===== src/rtl/dg0045_io_pkg.sv =====
// Shared constants for the DG0045 key/display front end: scan geometry,
// default timing parameters and the hex seven-segment table.
package dg0045_io_pkg;

    localparam int SCAN_SLOTS = 4;
    localparam int DIV_W_DEF  = 10;
    localparam int DEB_N_DEF  = 3;

    // Segment order {g,f,e,d,c,b,a}, active-high; entry 15 first.
    localparam logic [15:0][6:0] SEG_TABLE = {
        7'b1110001, 7'b1111001, 7'b1011110, 7'b0111001,
        7'b1111100, 7'b1110111, 7'b1101111, 7'b1111111,
        7'b0000111, 7'b1111101, 7'b1101101, 7'b1100110,
        7'b1001111, 7'b1011011, 7'b0000110, 7'b0111111
    };

endpackage


===== src/rtl/dg0045_hex7seg.sv =====
// Combinational hex digit to seven-segment decoder.
module dg0045_hex7seg
    import dg0045_io_pkg::*;
(
    input  logic [3:0] hex,
    output logic [6:0] seg
);

    assign seg = SEG_TABLE[hex];

endmodule


===== src/rtl/dg0045_key_display.sv =====
// Multiplexed 4-digit display and 4x4 key-matrix scanner for the DG0045 core:
// captures L on ND rising edges, scans digits/rows and debounces keys to KIN.
module dg0045_key_display
    import dg0045_io_pkg::*;
#(
    parameter int DIV_W = DIV_W_DEF,
    parameter int DEB_N = DEB_N_DEF
) (
    input  logic       clk,
    input  logic       rst_n,
    input  logic [3:0] nl_in,
    input  logic       nd_in,
    input  logic [3:0] col_in,
    output logic [3:0] row_out,
    output logic [3:0] dig_out,
    output logic [6:0] seg_out,
    output logic [3:0] kin_out
);

    localparam logic [1:0] DEB_LAST = 2'(DEB_N - 1);

    logic [3:0]       nl_meta, nl_sync;
    logic             nd_meta, nd_sync, nd_prev;
    logic [3:0]       col_meta, col_sync;
    logic [2:0]       arm_cnt;
    logic             armed, nd_rise;
    logic [3:0]       digit [SCAN_SLOTS];
    logic [1:0]       wr_ptr;
    logic [DIV_W-1:0] pres;
    logic [1:0]       scan;
    logic             slot_end, frame_end;
    logic [15:0]      raw, raw_frame, deb;
    logic [1:0]       deb_cnt [16];
    logic [3:0]       sel_n;
    logic [3:0]       seg_hex;
    logic [6:0]       seg_next;
    logic [3:0]       kin_next;

    // Edges are ignored until the synchronizer has flushed its reset contents.
    assign armed     = arm_cnt[2];
    assign nd_rise   = armed & nd_sync & ~nd_prev;
    assign slot_end  = &pres;
    assign frame_end = slot_end && (scan == 2'd3);

    always_ff @(posedge clk or negedge rst_n) begin
        if (!rst_n) begin
            nl_meta  <= '0;
            nl_sync  <= '0;
            nd_meta  <= 1'b0;
            nd_sync  <= 1'b0;
            col_meta <= '0;
            col_sync <= '0;
            nd_prev  <= 1'b1;
            arm_cnt  <= '0;
        end else begin
            nl_meta  <= nl_in;
            nl_sync  <= nl_meta;
            nd_meta  <= nd_in;
            nd_sync  <= nd_meta;
            col_meta <= col_in;
            col_sync <= col_meta;
            nd_prev  <= armed ? nd_sync : 1'b1;
            if (!armed)
                arm_cnt <= arm_cnt + 3'd1;
        end
    end

    always_ff @(posedge clk or negedge rst_n) begin
        if (!rst_n) begin
            for (int i = 0; i < SCAN_SLOTS; i++)
                digit[i] <= '0;
            wr_ptr <= '0;
        end else if (nd_rise) begin
            digit[wr_ptr] <= ~nl_sync;
            wr_ptr        <= wr_ptr + 2'd1;
        end
    end

    always_ff @(posedge clk or negedge rst_n) begin
        if (!rst_n) begin
            pres <= '0;
            scan <= '0;
            raw  <= '0;
        end else begin
            pres <= pres + DIV_W'(1);
            if (slot_end) begin
                scan                  <= scan + 2'd1;
                raw[{scan, 2'b00} +: 4] <= ~col_sync;
            end
        end
    end

    // Row 3 is sampled on the same clk the frame is evaluated.
    always_comb begin
        raw_frame        = raw;
        raw_frame[15:12] = ~col_sync;
    end

    always_ff @(posedge clk or negedge rst_n) begin
        if (!rst_n) begin
            deb <= '0;
            for (int k = 0; k < 16; k++)
                deb_cnt[k] <= '0;
        end else if (frame_end) begin
            for (int k = 0; k < 16; k++) begin
                if (raw_frame[k] == deb[k]) begin
                    deb_cnt[k] <= '0;
                end else if (deb_cnt[k] == DEB_LAST) begin
                    deb[k]     <= ~deb[k];
                    deb_cnt[k] <= '0;
                end else begin
                    deb_cnt[k] <= deb_cnt[k] + 2'd1;
                end
            end
        end
    end

    // Key 0 never reaches the core; lowest pressed index wins.
    always_comb begin
        kin_next = '0;
        for (int k = 15; k >= 1; k--)
            if (deb[k])
                kin_next = 4'(k);
    end

    assign seg_hex = digit[scan];

    dg0045_hex7seg u_hex7seg (
        .hex (seg_hex),
        .seg (seg_next)
    );

    always_ff @(posedge clk or negedge rst_n) begin
        if (!rst_n) begin
            sel_n   <= 4'b1111;
            seg_out <= '0;
            kin_out <= '0;
        end else begin
            sel_n   <= ~(4'b0001 << scan);
            seg_out <= seg_next;
            kin_out <= kin_next;
        end
    end

    assign dig_out = sel_n;
    assign row_out = sel_n;

endmodule


===== config.mk =====
export PLATFORM = ihp-sg13g2
export DESIGN_NAME = dg0045_key_display
export DESIGN_NICKNAME = d
export VERILOG_FILES = /design/src/rtl/dg0045_io_pkg.sv /design/src/rtl/dg0045_hex7seg.sv /design/src/rtl/dg0045_key_display.sv
export SDC_FILE = /design/constraint.sdc
export NUM_CORES = 1
export LEC_CHECK = 0
export BUFFER_PORTS_ARGS = -buffer_cell sg13g2_buf_2
export CAP_MARGIN = 20
export CELL_PAD_IN_SITES_DETAIL_PLACEMENT = 1
export CELL_PAD_IN_SITES_GLOBAL_PLACEMENT = 2
export CORE_MARGIN = 22
export CORE_UTILIZATION = 45
export DETAILED_ROUTE_END_ITERATION = 10
export PLACE_DENSITY_LB_ADDON = 0.1
export RECOVER_POWER = 100
export SYNTH_ARGS = -nofsm -noshare
export SYNTH_HDL_FRONTEND = slang
export SYNTH_SLANG_ARGS = --single-unit

===== constraint.sdc =====
create_clock -name clk -period 2.69 [get_ports clk]
set_input_delay 0.269 -clock clk [delete_from_list [all_inputs] [get_ports clk]]
set_output_delay 0.269 -clock clk [all_outputs]
set_load 0.02 [all_outputs]

==> results.txt, run 1 <==
Of all cell types, the one taking the most synthesized area is sg13g2_dfrbpq_1. The total half-perimeter wirelength after legalization and detailed placement came out at 10.5 mm. The number of gates resized after cts is 0. The worst setup path category is reg2reg. The number of global-route vias before repair is 3833. The worst max-slew margin expressed relative to the limit is 81.6%. The worst setup path is launched from a flip-flop. Setup repair after global routing left no endpoint under its margin. The summed instance area of the synthesized netlist came out at around 9400 um2. The checks that failed: fanout limit. The flop-to-flop setup slack is roughly 0.92 ns.

The horizontal die dimension is 188 um. The share of synthesized cell area in and, or, nand and nor gates came out at 14.5%. The largest voltage drop on the vdd net is 5570 uV. The combined area of the multi-input logic cells is 2950 um2. The final route contains 3533 vias. The number of placed instances, taps included is 510. The sequential cell area is ~6000 um2. For this run, global-route usage on Metal4 was measured as 0%. In this run, distinct cell masters in the synthesized netlist total 29. Ranked by total cell area, the synthesized netlist is headed by sg13g2_dfrbpq_1 64%, sg13g2_o21ai_1 5.9%, sg13g2_xnor2_1 3.7%, sg13g2_nand2_1 3.0%, sg13g2_mux2_1 2.9%. The maximum number of pins on one net before global-route repair is 17.

The post-detailed-route via-to-cell ratio came out at 6.17. Setup violations remaining at the end of the flow were counted as 0. TritonCTS built the clock tree. The routed wire length is 14.7 mm. The wire length per cell came out at 25.7 um. For this run, the detailed router's first-pass iteration total came to 4. The ratio of cells with drive above 1 in the final layout came out at 9.95%. The tightest min-delay check is of the reg2reg type. Synthesis produced a netlist with a net count of 476. The initial standard-cell utilization of the core came out at about 46%. Data on the critical path is required at its endpoint by 2.93 ns. Clock-pin slew was measured on the worst setup and hold paths at around 0.020 ns.

After synthesis the netlist holds a flip-flop and latch count of 123. The number of buffers added on ports is 29. The cell area after placement came out at 9700 um2. The number of H-tree branching levels came out at 5.

After the last flow step, the layout net total stands at between 500 and 600. For the final database, setup skew stands at 0.0123 ns. The critical path starts at pres[1]. Compared with the post-synthesis result, the final layout area differs by 21.2%. The number of max-fanout violations in the final report came to 1. The number of violations of the max-capacitance limit came out at 0. Once detail routing completed, the nets flagged for antenna violations numbered 0. The final max-slew violation count came out at 0. The share of synthesized area spent on multiplexers came out at between 4 and 5%. Clock latency on the worst-skew pair, taken at its later pin, is 0.36 ns. The global routing usage summed across all routing layers came out at 5.79%.

The fraction of Metal2 tracks used by global routing came out at 14.0%. 0 antenna diodes ended up in the layout. The post-route Metal2 wirelength is 7.77 mm. The aggregate global routing overflow came out at 0.

The synthesized area per cell is 20.1 um2. The worst setup path is captured at a flip-flop. CTS saw 123 sinks. The number of DRC violations after detailed-routing iteration 0 came out at approximately 120. The tapcell count came out at 0. The smallest clock period supported by the final layout is computed as between 1.5 and 2 ns. The post-route standard cell area excluding fillers is 11300 um2. Data arrives at the worst endpoint at about 2 ns.

The count of yosys warnings during synthesis came out at 1. The total length of routed Metal4 wires is 147 um. The most common cell in the synthesized netlist is sg13g2_dfrbpq_1. The sequential-to-total area share from yosys stat is 64.4%. The global routing Metal3 resource utilization came out at a little under a tenth. The number of antenna violations at the first check in global routing came to 0.

The filler cell count in the final layout came out at 1186. For this run, the share of the core covered by cells in the final layout is 56.3%. The maximum fanout along the worst path came out at 7.

The synthesized-area fraction occupied by ao, oa, aoi and oai cells came out at 7.93%. The final RePlAce weighted congestion came out at 0.506. The most used routing layer in global routing is Metal2. After detailed routing, the number of remaining DRC violations is 0. The hold violation count in the final report was 0. The number of primary I/O pins came out at 30. The length of routed Metal3 wiring came out at 6.80 mm. For the pin with the worst max-slew slack, the measured transition is 0.461 ns. The portion of synthesized cell area occupied by the leading cell type came out at 64.4%. The startpoint identified for the worst hold timing path is col_meta[3]. The tree is rooted in a sg13g2_buf_8. The synthesized-area fraction occupied by xor and xnor cells is approximately 4.7%.

The standby leakage power is 589 nW. The number of standard cells in the layout, taps in and fillers out is 573. The startpoint identified for the worst register-to-register timing path is pres[1]. The standard cell core area came out at 20100 um2. The flow ran to the end, but the final reports show violations. Sorting the synthesized cells by how often they occur yields 123 x sg13g2_dfrbpq_1, 61 x sg13g2_o21ai_1, 39 x sg13g2_inv_1, 39 x sg13g2_nand2_1, 31 x sg13g2_nor2_1. Among all flip-flop cells after synthesis, the most frequent one is sg13g2_dfrbpq_1. The floorplan die height came out at approximately 190 um.

The floorplan step defined a die boundary enclosing 35400 um2. No sink is reached through more buffers than the 3 on the longest clock path. Synthesis handed over a netlist of around 470 instances.

The power density over the cells is 491 nW/um2. The final clock period utilization by the worst path came out at 65.7%. The CTS buffer count came out at 49. Summed over all failing endpoints, the final setup total negative slack is 0 ns. The first-pass GRT wire length is 24.2 mm. The main combinational cell family by area after synthesis is simple AND/OR/NAND/NOR gates. The number of core rows is 37. The achievable frequency is 0.566 GHz.
where the power goes:
group / total (W) / internal (W) / switching, W
sequential: 0.00276 / 0.00270 / 0.0000578
clock: 0.00245 / 0.00176 / 0.000688
combinational: 0.000348 / 0.000150 / 0.000198
total: 0.00556 / 0.00462 / 0.000943
area by class of cell:
class	instances	share of cell area, %
clock inverters	5	0.240
multi-input cells	285	26.0
repair buffers	72	5.46
clock buffers	49	13.3
inverters	39	1.87
flip-flops and latches	123	53.1
layout by cell type (no fill, tap or decap), types with 4 or more instances in the layout:
cell type | Yosys | final
sg13g2_buf_2 | 8 | 8
sg13g2_nand4_1 | 5 | 5
sg13g2_or2_1 | 5 | 5
sg13g2_nor2b_1 | 9 | 9
sg13g2_buf_16 | 0 | 16
sg13g2_o21ai_1 | 61 | 61
sg13g2_nand3_1 | 25 | 25
sg13g2_xor2_1 | 6 | 6
sg13g2_mux4_1 | 4 | 4
sg13g2_a21oi_1 | 11 | 11
sg13g2_nor3_1 | 13 | 13
sg13g2_buf_1 | 8 | 55
sg13g2_dlygate4sd3_1 | 0 | 9
sg13g2_buf_8 | 0 | 33
sg13g2_dfrbpq_1 | 123 | 123
sg13g2_nor4_1 | 6 | 6
sg13g2_xnor2_1 | 24 | 24
sg13g2_nor2_1 | 31 | 32
sg13g2_inv_1 | 39 | 44
sg13g2_nand2_1 | 39 | 39
sg13g2_nand2b_1 | 10 | 10
sg13g2_mux2_1 | 15 | 15
sg13g2_and2_1 | 6 | 6
metrics by stage:
stage / hold slack, ns / setup WS (ns) / total power (W)
after global routing: 0.193 / 0.714 / 0.00575
after detailed placement: 0.185 / 0.990 / 0.00313
final: 0.190 / 0.922 / 0.00556
after floorplan: 0.184 / 1.47 / 0.00300
after CTS: 0.141 / 0.984 / 0.00561
after global placement: 0.184 / 1.08 / 0.00312
cell families (layout without fill, tap and decap cells):
kind of cell,after synthesis,in the layout
compound gates,79,79
xor+xnor,30,30
buf+inv,57,165
flops,123,123
mux,19,19
simple gates,157,157
critical path, stage by stage, from the launching register on:
cell and delay [ns]:
sg13g2_dfrbpq_1 0.22, sg13g2_and4_1 0.21, sg13g2_nand4_1 0.29, sg13g2_nor2_1 0.29, sg13g2_buf_1 0.21, sg13g2_buf_1 0.16, sg13g2_nand3_1 0.11, sg13g2_mux2_1 0.14
state kept, by name, indices dropped and copies added, names as in the netlist, 2 cells and up:
register and count:
nl_meta 4, kin_out 4, digit 16, col_meta 4, pres 10, deb 15, wr_ptr 2, col_sync 4
dig_out 4, scan 2, arm_cnt 3, raw 11, deb_cnt 30, seg_out 7, nl_sync 4
final timing paths:
check                         endpoint  cells past startpoint
setup / recovery                deb[1]                      7
hold / removal             col_sync[3]                      0
setup reg to reg                deb[1]                      7
hold reg to reg            col_sync[3]                      0
max in group asynchronous  deb_cnt[12]                      4
min in group asynchronous   dig_out[1]                      1
routing by layer:
| layer | share of wire [%] | vias to the layer above |
|---|---|---|
| Metal3 | 46 | 27 |
| Metal1 | - | 1888 |
| Metal5 | 0.041 | - |
| Metal4 | 1.0 | 2 |
| Metal2 | 53 | 1616 |
timing repair:
action                                  CTS  global route
hold buffers                              9             0
setup buffers                             0             0
endpoints found under the hold margin     9             0
endpoints found under the setup margin    0             0
Power figures use the tool's default switching activity.
==> inputs of run 2 (changes only) <==
--- a/config.mk
+++ b/config.mk
@@ -10,7 +10,7 @@
 export CELL_PAD_IN_SITES_DETAIL_PLACEMENT = 1
 export CELL_PAD_IN_SITES_GLOBAL_PLACEMENT = 2
 export CORE_MARGIN = 22
-export CORE_UTILIZATION = 45
+export CORE_UTILIZATION = 38
 export DETAILED_ROUTE_END_ITERATION = 10
 export PLACE_DENSITY_LB_ADDON = 0.1
 export RECOVER_POWER = 100
==> constraint.sdc (replaced) <==
create_clock -name clk -period 1.5 [get_ports clk]
set_input_delay 0.15 -clock clk [delete_from_list [all_inputs] [get_ports clk]]
set_output_delay 0.15 -clock clk [all_outputs]
set_load 0.02 [all_outputs]
==> run 2 against run 1 <==
Compared with the run above: the run still ends with fanout limit unresolved; maximum frequency is 28% higher; count of clock-buffer cells in the layout stayed put; largest cell class unchanged; core utilization is 8.8 points lower; sequential power is 80% higher; critical endpoint is now deb[3]; critical path type unchanged; highest routed layer is now Metal4.
==> results.txt, run 2 (synthesis results as in run 1) <==
The worst setup path is launched from a flip-flop. The initialized floorplan defines 41 standard-cell rows. The horizontal die dimension came out at 201 um.

The clock share of power is 44.0%. The placed instances occupy a cell area of 9840 um2. The slowest stage of the critical path belongs to the cell sg13g2_and4_2. Summing all non-filler instances in the final layout gives an area of 11500 um2.

Summed over all cells, the static leakage comes to approximately 830 nW. The relative contribution of sequential cells to total power came out at 49.8%. In this run the clock root is driven by a sg13g2_buf_8. The final total power is 0.00996 W. The number of sinks on the clock net came out at around 120. The gate family responsible for the most delay along the worst path is simple AND/OR/NAND/NOR gates. The floorplan die height is approximately 200 um. The power density over the cells came out at 865 nW/um2. The clock insertion delay at the later pin of the skew report is 0.37 ns. Before antenna repair, the detailed router went through 4 iterations. The register with the most flip-flops in the layout has 30 of them. The number of standard cells in the layout, taps in and fillers out is 592. After floorplanning, the core was sized to cover 24300 um2. The initial standard-cell utilization of the core came out at around two fifths.

The filler cell count in the final layout came out at 1546. The worst setup path category is reg2reg. The global routing usage summed across all routing layers is 5.39%. The achievable frequency is 0.725 GHz. The worst max-slew margin expressed relative to the limit is 88.6%. Setup repair after global routing left no endpoint under its margin.

The number of antenna violations at the first check in global routing came out at 0. After detailed routing, the average wire length per cell comes to 25.6 um. The number of primary I/O pins came out at 30. The library cell used most frequently in the layout, excluding fill and tap cells, is sg13g2_dfrbpq_1.

The logic gate share of total power came out at 6.2%. The register with the most flip-flops is deb_cnt. The multi-input combinational cells in the finished layout cover a total of 2970 um2.

For the final database, setup skew stands at 0.00497 ns. The post-route netlist has about an eighth of its cells at a drive strength greater than 1. The final worst slack came out at approximately 0.12 ns. 0 antenna diodes ended up in the layout. The data arrival time of the critical path is 1.62 ns. STA classifies the critical path endpoint as a flip-flop.

The summed negative setup slack over all endpoints came out at 0 ns. The floorplan step defined a die boundary enclosing 40300 um2. The tapcell count is 0. The number of max-fanout violations in the final report came to 1. Traced cell by cell, the critical path runs through and4_2 > nand4_1 > buf_4 > or2_1 > buf_1 > nor3_1 > mux2_1. The time the final worst path needs with I/O delays and setup came out at 1.38 ns. The total internal power is 0.00829 W. The hold violation count in the final report came out at 0. The total half-perimeter wirelength after legalization and detailed placement came out at around 11 mm. The class of the most critical hold timing path is reg2reg.

The congestion estimate from routability-driven global placement came to just under 0.5. Entering global routing, the biggest net connects 17 pins. Registers take 6030 um2.

The number of buffer and inverter stages on the critical path came out at 2. The largest registers in the layout are deb_cnt (30), digit (16), deb (15). The routed wire length is 15.1 mm. In this run, placement finished with an instance count of 528. The count of nets left with antenna violations after detail routing came out at 0.

The number of global-route vias before repair came to 4011. In the layout the commonest cells are 123 x sg13g2_dfrbpq_1, 66 x sg13g2_buf_1, 61 x sg13g2_o21ai_1, 44 x sg13g2_inv_1, 39 x sg13g2_nand2_1. The post-route DRC violation count is 0. The number of DRC violations after detailed-routing iteration 0 is 121. TritonCTS built the clock tree. In this run, CTS created clock tree buffers numbering 49. The longest clock path from root to sink contains 3 buffers. The number of buffers added on ports is 29.

The largest single stage delay on the critical path is 0.22 ns. The final max-slew violation count is 0. Of the total power, the share spent switching nets is 16.8%. Across the VDD grid, the largest voltage drop is 6820 uV.

The post-place setup slack came out at -0.0104 ns. The number of violations of the max-capacitance limit came out at 0. The net count of the finished layout is 600. The aggregate global routing overflow came out at 0. The run finished, with violations left. The total vias in the final route came out at 3551.

The switching power is 0.00167 W. The first-pass GRT wire length is 24.9 mm. Relative to the synthesized area, the layout overhead comes to 23.1%.

The number of H-tree branching levels came out at 5. The final setup violation count came out at 0. The post-detailed-route via-to-cell ratio is 6.00. The clock slew at the register clock pins of the worst setup and hold paths came out at 0.02 ns. Of all nets on the critical path, the largest fanout is 5. The transition time of the tightest slew-check pin came out at 0.285 ns. The final clock period utilization by the worst path is 91.9%. The final reports fail on fanout limit. Data on the critical path is required at its endpoint by 1.75 ns.
[run 2: per-layer routing]
metal	global-route usage [%]	up-vias	wire length [um]
Metal3	9.20	13	7130
Metal4	0	0	81
Metal2	12.7	1616	7920
Metal5	0	-	0
Metal1	-	1922	-
[run 2: path summary, 6_finish.rpt]
check | from | endpoint | slack [ns] | cells past startpoint
hold reg to reg | nl_meta[2] | nl_sync[2] | 0.19 | 0
min in group asynchronous | rst_n | nl_sync[1] | 0.23 | 2
setup reg to reg | pres[2] | deb[3] | 0.12 | 7
setup / recovery | pres[2] | deb[3] | 0.12 | 7
max in group asynchronous | rst_n | deb_cnt[24] | 0.88 | 3
hold / removal | nl_meta[2] | nl_sync[2] | 0.19 | 0
[run 2: area by class of cell]
type / instances / area share (%)
Clock buffer: 49 / 13.1
Clock inverter: 5 / 0.236
Inverter: 39 / 1.84
Multi-Input combinational cell: 285 / 25.8
Sequential cell: 123 / 52.3
Timing Repair Buffer: 91 / 6.74
[run 2: through the flow]
stage                     hold slack [ns]  util (%)
final                               0.187      47.5
after global placement              0.184      40.6
after floorplan                     0.182         -
after CTS                           0.144      47.5
after detailed placement            0.185      40.6
after global routing                0.195      47.5
[run 2: power by group through the flow]
stage	logic, W	clock network [W]	registers (W)
after CTS	0.000647	0.00445	0.00496
after global placement	0.000614	0	0.00499
after floorplan	0.000372	0	0.00500
after detailed placement	0.000633	0	0.00499
final	0.000621	0.00438	0.00496
after global routing	0.000704	0.00463	0.00498
[run 2: repair_timing]
| item | 4_1_cts | 5_1_grt |
|---|---|---|
| endpoints found under the setup margin | 1 | 19 |
| endpoints found under the hold margin | 9 | 0 |
| pin swaps | 1 | 0 |
| hold buffers | 9 | 0 |
| gates resized for setup | 0 | 8 |
| gates cloned | 0 | 0 |
| setup buffers | 1 | 0 |
==> inputs of run 3 (changes only) <==
--- a/config.mk
+++ b/config.mk
@@ -14,6 +14,7 @@
 export DETAILED_ROUTE_END_ITERATION = 10
 export PLACE_DENSITY_LB_ADDON = 0.1
 export RECOVER_POWER = 100
+export REMOVE_ABC_BUFFERS = 1
 export SYNTH_ARGS = -nofsm -noshare
 export SYNTH_HDL_FRONTEND = slang
 export SYNTH_SLANG_ARGS = --single-unit
==> run 3 against run 2 <==
Compared with the run above: sequential power is essentially flat; die area did not move; flip-flop and latch count did not move; cell area decreased by 0.11%; largest cell class unchanged; first-iteration DRC count shrank 39%; highest routed layer unchanged; the flow still finishes with violations (fanout limit); final cell count is 0.34% lower; sequential share of layout area grew 0.058 points; clock power about the same; critical endpoint is now deb[7]; maximum frequency shrank 1.9%; via count decreased by 0.20%; count of clock-buffer cells in the layout is the same.
==> results.txt, run 3 (synthesis results as in run 1) <==
The run finished, with violations left. The final reports fail on fanout limit. In this run the core area contains 41 standard-cell rows. The standby leakage power is between 800 and 900 nW.

The transition time of the tightest slew-check pin is about 0.28 ns. The largest registers in the layout are deb_cnt (30), digit (16), deb (15). The number of antenna violations at the first check in global routing is 0. For this run, the post-layout net count is around 600. In the global route stage, Metal3 resource usage came out at 9.22%. The clock share of power came out at 43.9%. The data arrival time of the critical path came out at 1.65 ns. On the final layout, the worst clock skew is 0.00513 ns.

The cell area after placement is 9880 um2. Using the TritonRoute via totals, the vias-per-cell ratio works out to between 6 and 7. The final max-slew violation count is 0. The flop-to-flop setup slack is 0.09 ns. In this run the tightest slew margin relative to its limit is 88.6%. The floorplan die height came out at 201 um. The clock passes through at most 3 buffers. The power density over the cells came out at 865 nW/um2.

The final setup violation count came out at 0. The number of max-fanout violations in the final report came out at 1. Setup repair after global routing could not meet its margin everywhere. IR analysis of the VDD net gives a maximum drop of roughly 8400 uV. The worst path required time is between 1.5 and 2 ns. The hold violation count in the final report is 0. The logic gate share of total power is 6.3%. The number of global-route vias before repair is between 3000 and 4000. The number of primary I/O pins came out at 30.

The TritonCTS clock tree is built. In the layout the commonest cells are 123 x sg13g2_dfrbpq_1, 61 x sg13g2_o21ai_1, 61 x sg13g2_buf_1, 44 x sg13g2_inv_1, 39 x sg13g2_nand2_1. The Metal4 usage is 0%.

Once the floorplan was initialized, standard cells occupied around 39% of the core. The die footprint is 40300 um2. After detailed routing, the average wire length per cell comes to 25.9 um. The number of placed instances, taps included came out at ~530. Leaving out fill and tap cells, the most frequent cell in the layout is sg13g2_dfrbpq_1. The number of buffers added on ports came out at 29. The clock slew at the register clock pins of the worst setup and hold paths is approximately 0.02 ns. After floorplanning, the core was sized to cover roughly 24000 um2. The worst setup path is captured at a flip-flop. The register with the most flip-flops is deb_cnt. The post-place setup slack came out at 0.0682 ns. Clock tree synthesis selected as its root buffer the cell sg13g2_buf_8.

The post-route DRC violation count is 0. The register with the most flip-flops in the layout has 30 of them. The path class of the tightest hold or removal check is in2async. The ratio of cells with drive above 1 in the final layout is roughly an eighth.

In this run, CTS created clock tree buffers numbering 49. For this design, the sink count on the clock tree is 123. Across all setup checks in the final design, the least slack found is approximately 0.095 ns. The critical path in this run is classified as reg2reg. The routed wire length came out at 15.3 mm. The number of DRC violations after detailed-routing iteration 0 came out at 74.

The count of antenna diodes in the layout is 0. The post-route standard cell area excluding fillers came out at 11500 um2. The number of H-tree branching levels is 5. The final RePlAce weighted congestion is 0.485.

The final clock period utilization by the worst path came out at between 90% and 100%. The total internal power came out at 0.00829 W. The area growth from synthesis to layout came out at 23.0%. The number of standard cells in the layout, taps in and fillers out is between 500 and 600. Of all nets on the critical path, the largest fanout is 6.

For this floorplan the total number of well-tap instances is 0. The switching share of total power is approximately 17%. The count of nets left with antenna violations after detail routing came out at 0. In this run, flip-flops and latches consume 49.8% of the power. Across the run, the number of max-cap violations was 0. The horizontal die dimension came out at 201 um. The time the final worst path needs with I/O delays and setup is around 1.4 ns. The first-pass GRT wire length is 25.1 mm. The global routing usage summed across all routing layers is 5.48%. The kind of start point of the critical path is a flip-flop. The most used routing layer in global routing is Metal2. The post-CTS setup repair buffer count is 0.

The achievable frequency is 0.712 GHz. The aggregate global routing overflow is 0. The number of cells on the worst reg-to-reg path is 6.

The maximum number of pins on one net before global-route repair is 17. The total half-perimeter wirelength after legalization and detailed placement came out at 11.1 mm. The total vias in the final route is around 3500.

Clock latency on the worst-skew pair, taken at its later pin, is 0.37 ns. The fraction of Metal2 tracks used by global routing is 13.1%. In the final timing run, aggregate negative setup slack is 0 ns. For this run, the detailed router's first-pass iteration total came to 4.

The switching power is 0.00167 W.
[run 3: stage by stage]
step	total power, W	utilization (%)	hold slack [ns]
floorplan	0.00537	-	0.182
global placement	0.00561	40.7	0.185
detailed placement	0.00563	40.7	0.185
CTS	0.0100	47.7	0.0268
global route	0.0103	47.4	0.104
finish	0.00995	47.4	0.0939
[run 3: power groups by stage]
stage               sequential, W  clock (W)  combinational (W)
global route              0.00498    0.00461           0.000714
global placement          0.00499          0           0.000622
finish                    0.00495    0.00437           0.000627
detailed placement        0.00499          0           0.000639
floorplan                 0.00500          0           0.000370
CTS                       0.00496    0.00443           0.000654
[run 3: final cells by class]
class / instances / area, um2
Clock buffer: 49 / 1500
Multi-Input combinational cell: 285 / 2960
Clock inverter: 5 / 27.2
Inverter: 39 / 212
Timing Repair Buffer: 89 / 778
Fill cell: 1519 / 12700
Sequential cell: 123 / 6030
[run 3: repair_timing]
item / 4_1_cts / 5_1_grt
resized for setup: 0 / 3
endpoints found under the hold margin: 9 / 0
hold buffers: 9 / 0
endpoints found under the setup margin: 0 / 10
[run 3: final timing paths]
check / startpoint / end
hold reg to reg: nl_meta[1] / nl_sync[1]
setup / recovery: pres[2] / deb[7]
setup reg to reg: pres[2] / deb[7]
max in group asynchronous: rst_n / digit[9]
min in group clk: nl_meta[1] / nl_sync[1]
hold / removal: rst_n / digit[6]
[run 3: worst max-delay path, cell delays in order (launching register included)]
cell and delay [ns]:
sg13g2_dfrbpq_1 0.21, sg13g2_and4_1 0.19, sg13g2_nand4_1 0.18, sg13g2_or2_2 0.23, sg13g2_buf_4 0.12, sg13g2_nor3_1 0.16, sg13g2_mux2_1 0.20
[run 3: routing by layer]
metal	wire length [um]	vias to the layer above
Metal1	-	1928
Metal2	8230	1606
Metal3	6990	10
Metal4	52	0
Metal5	0	-
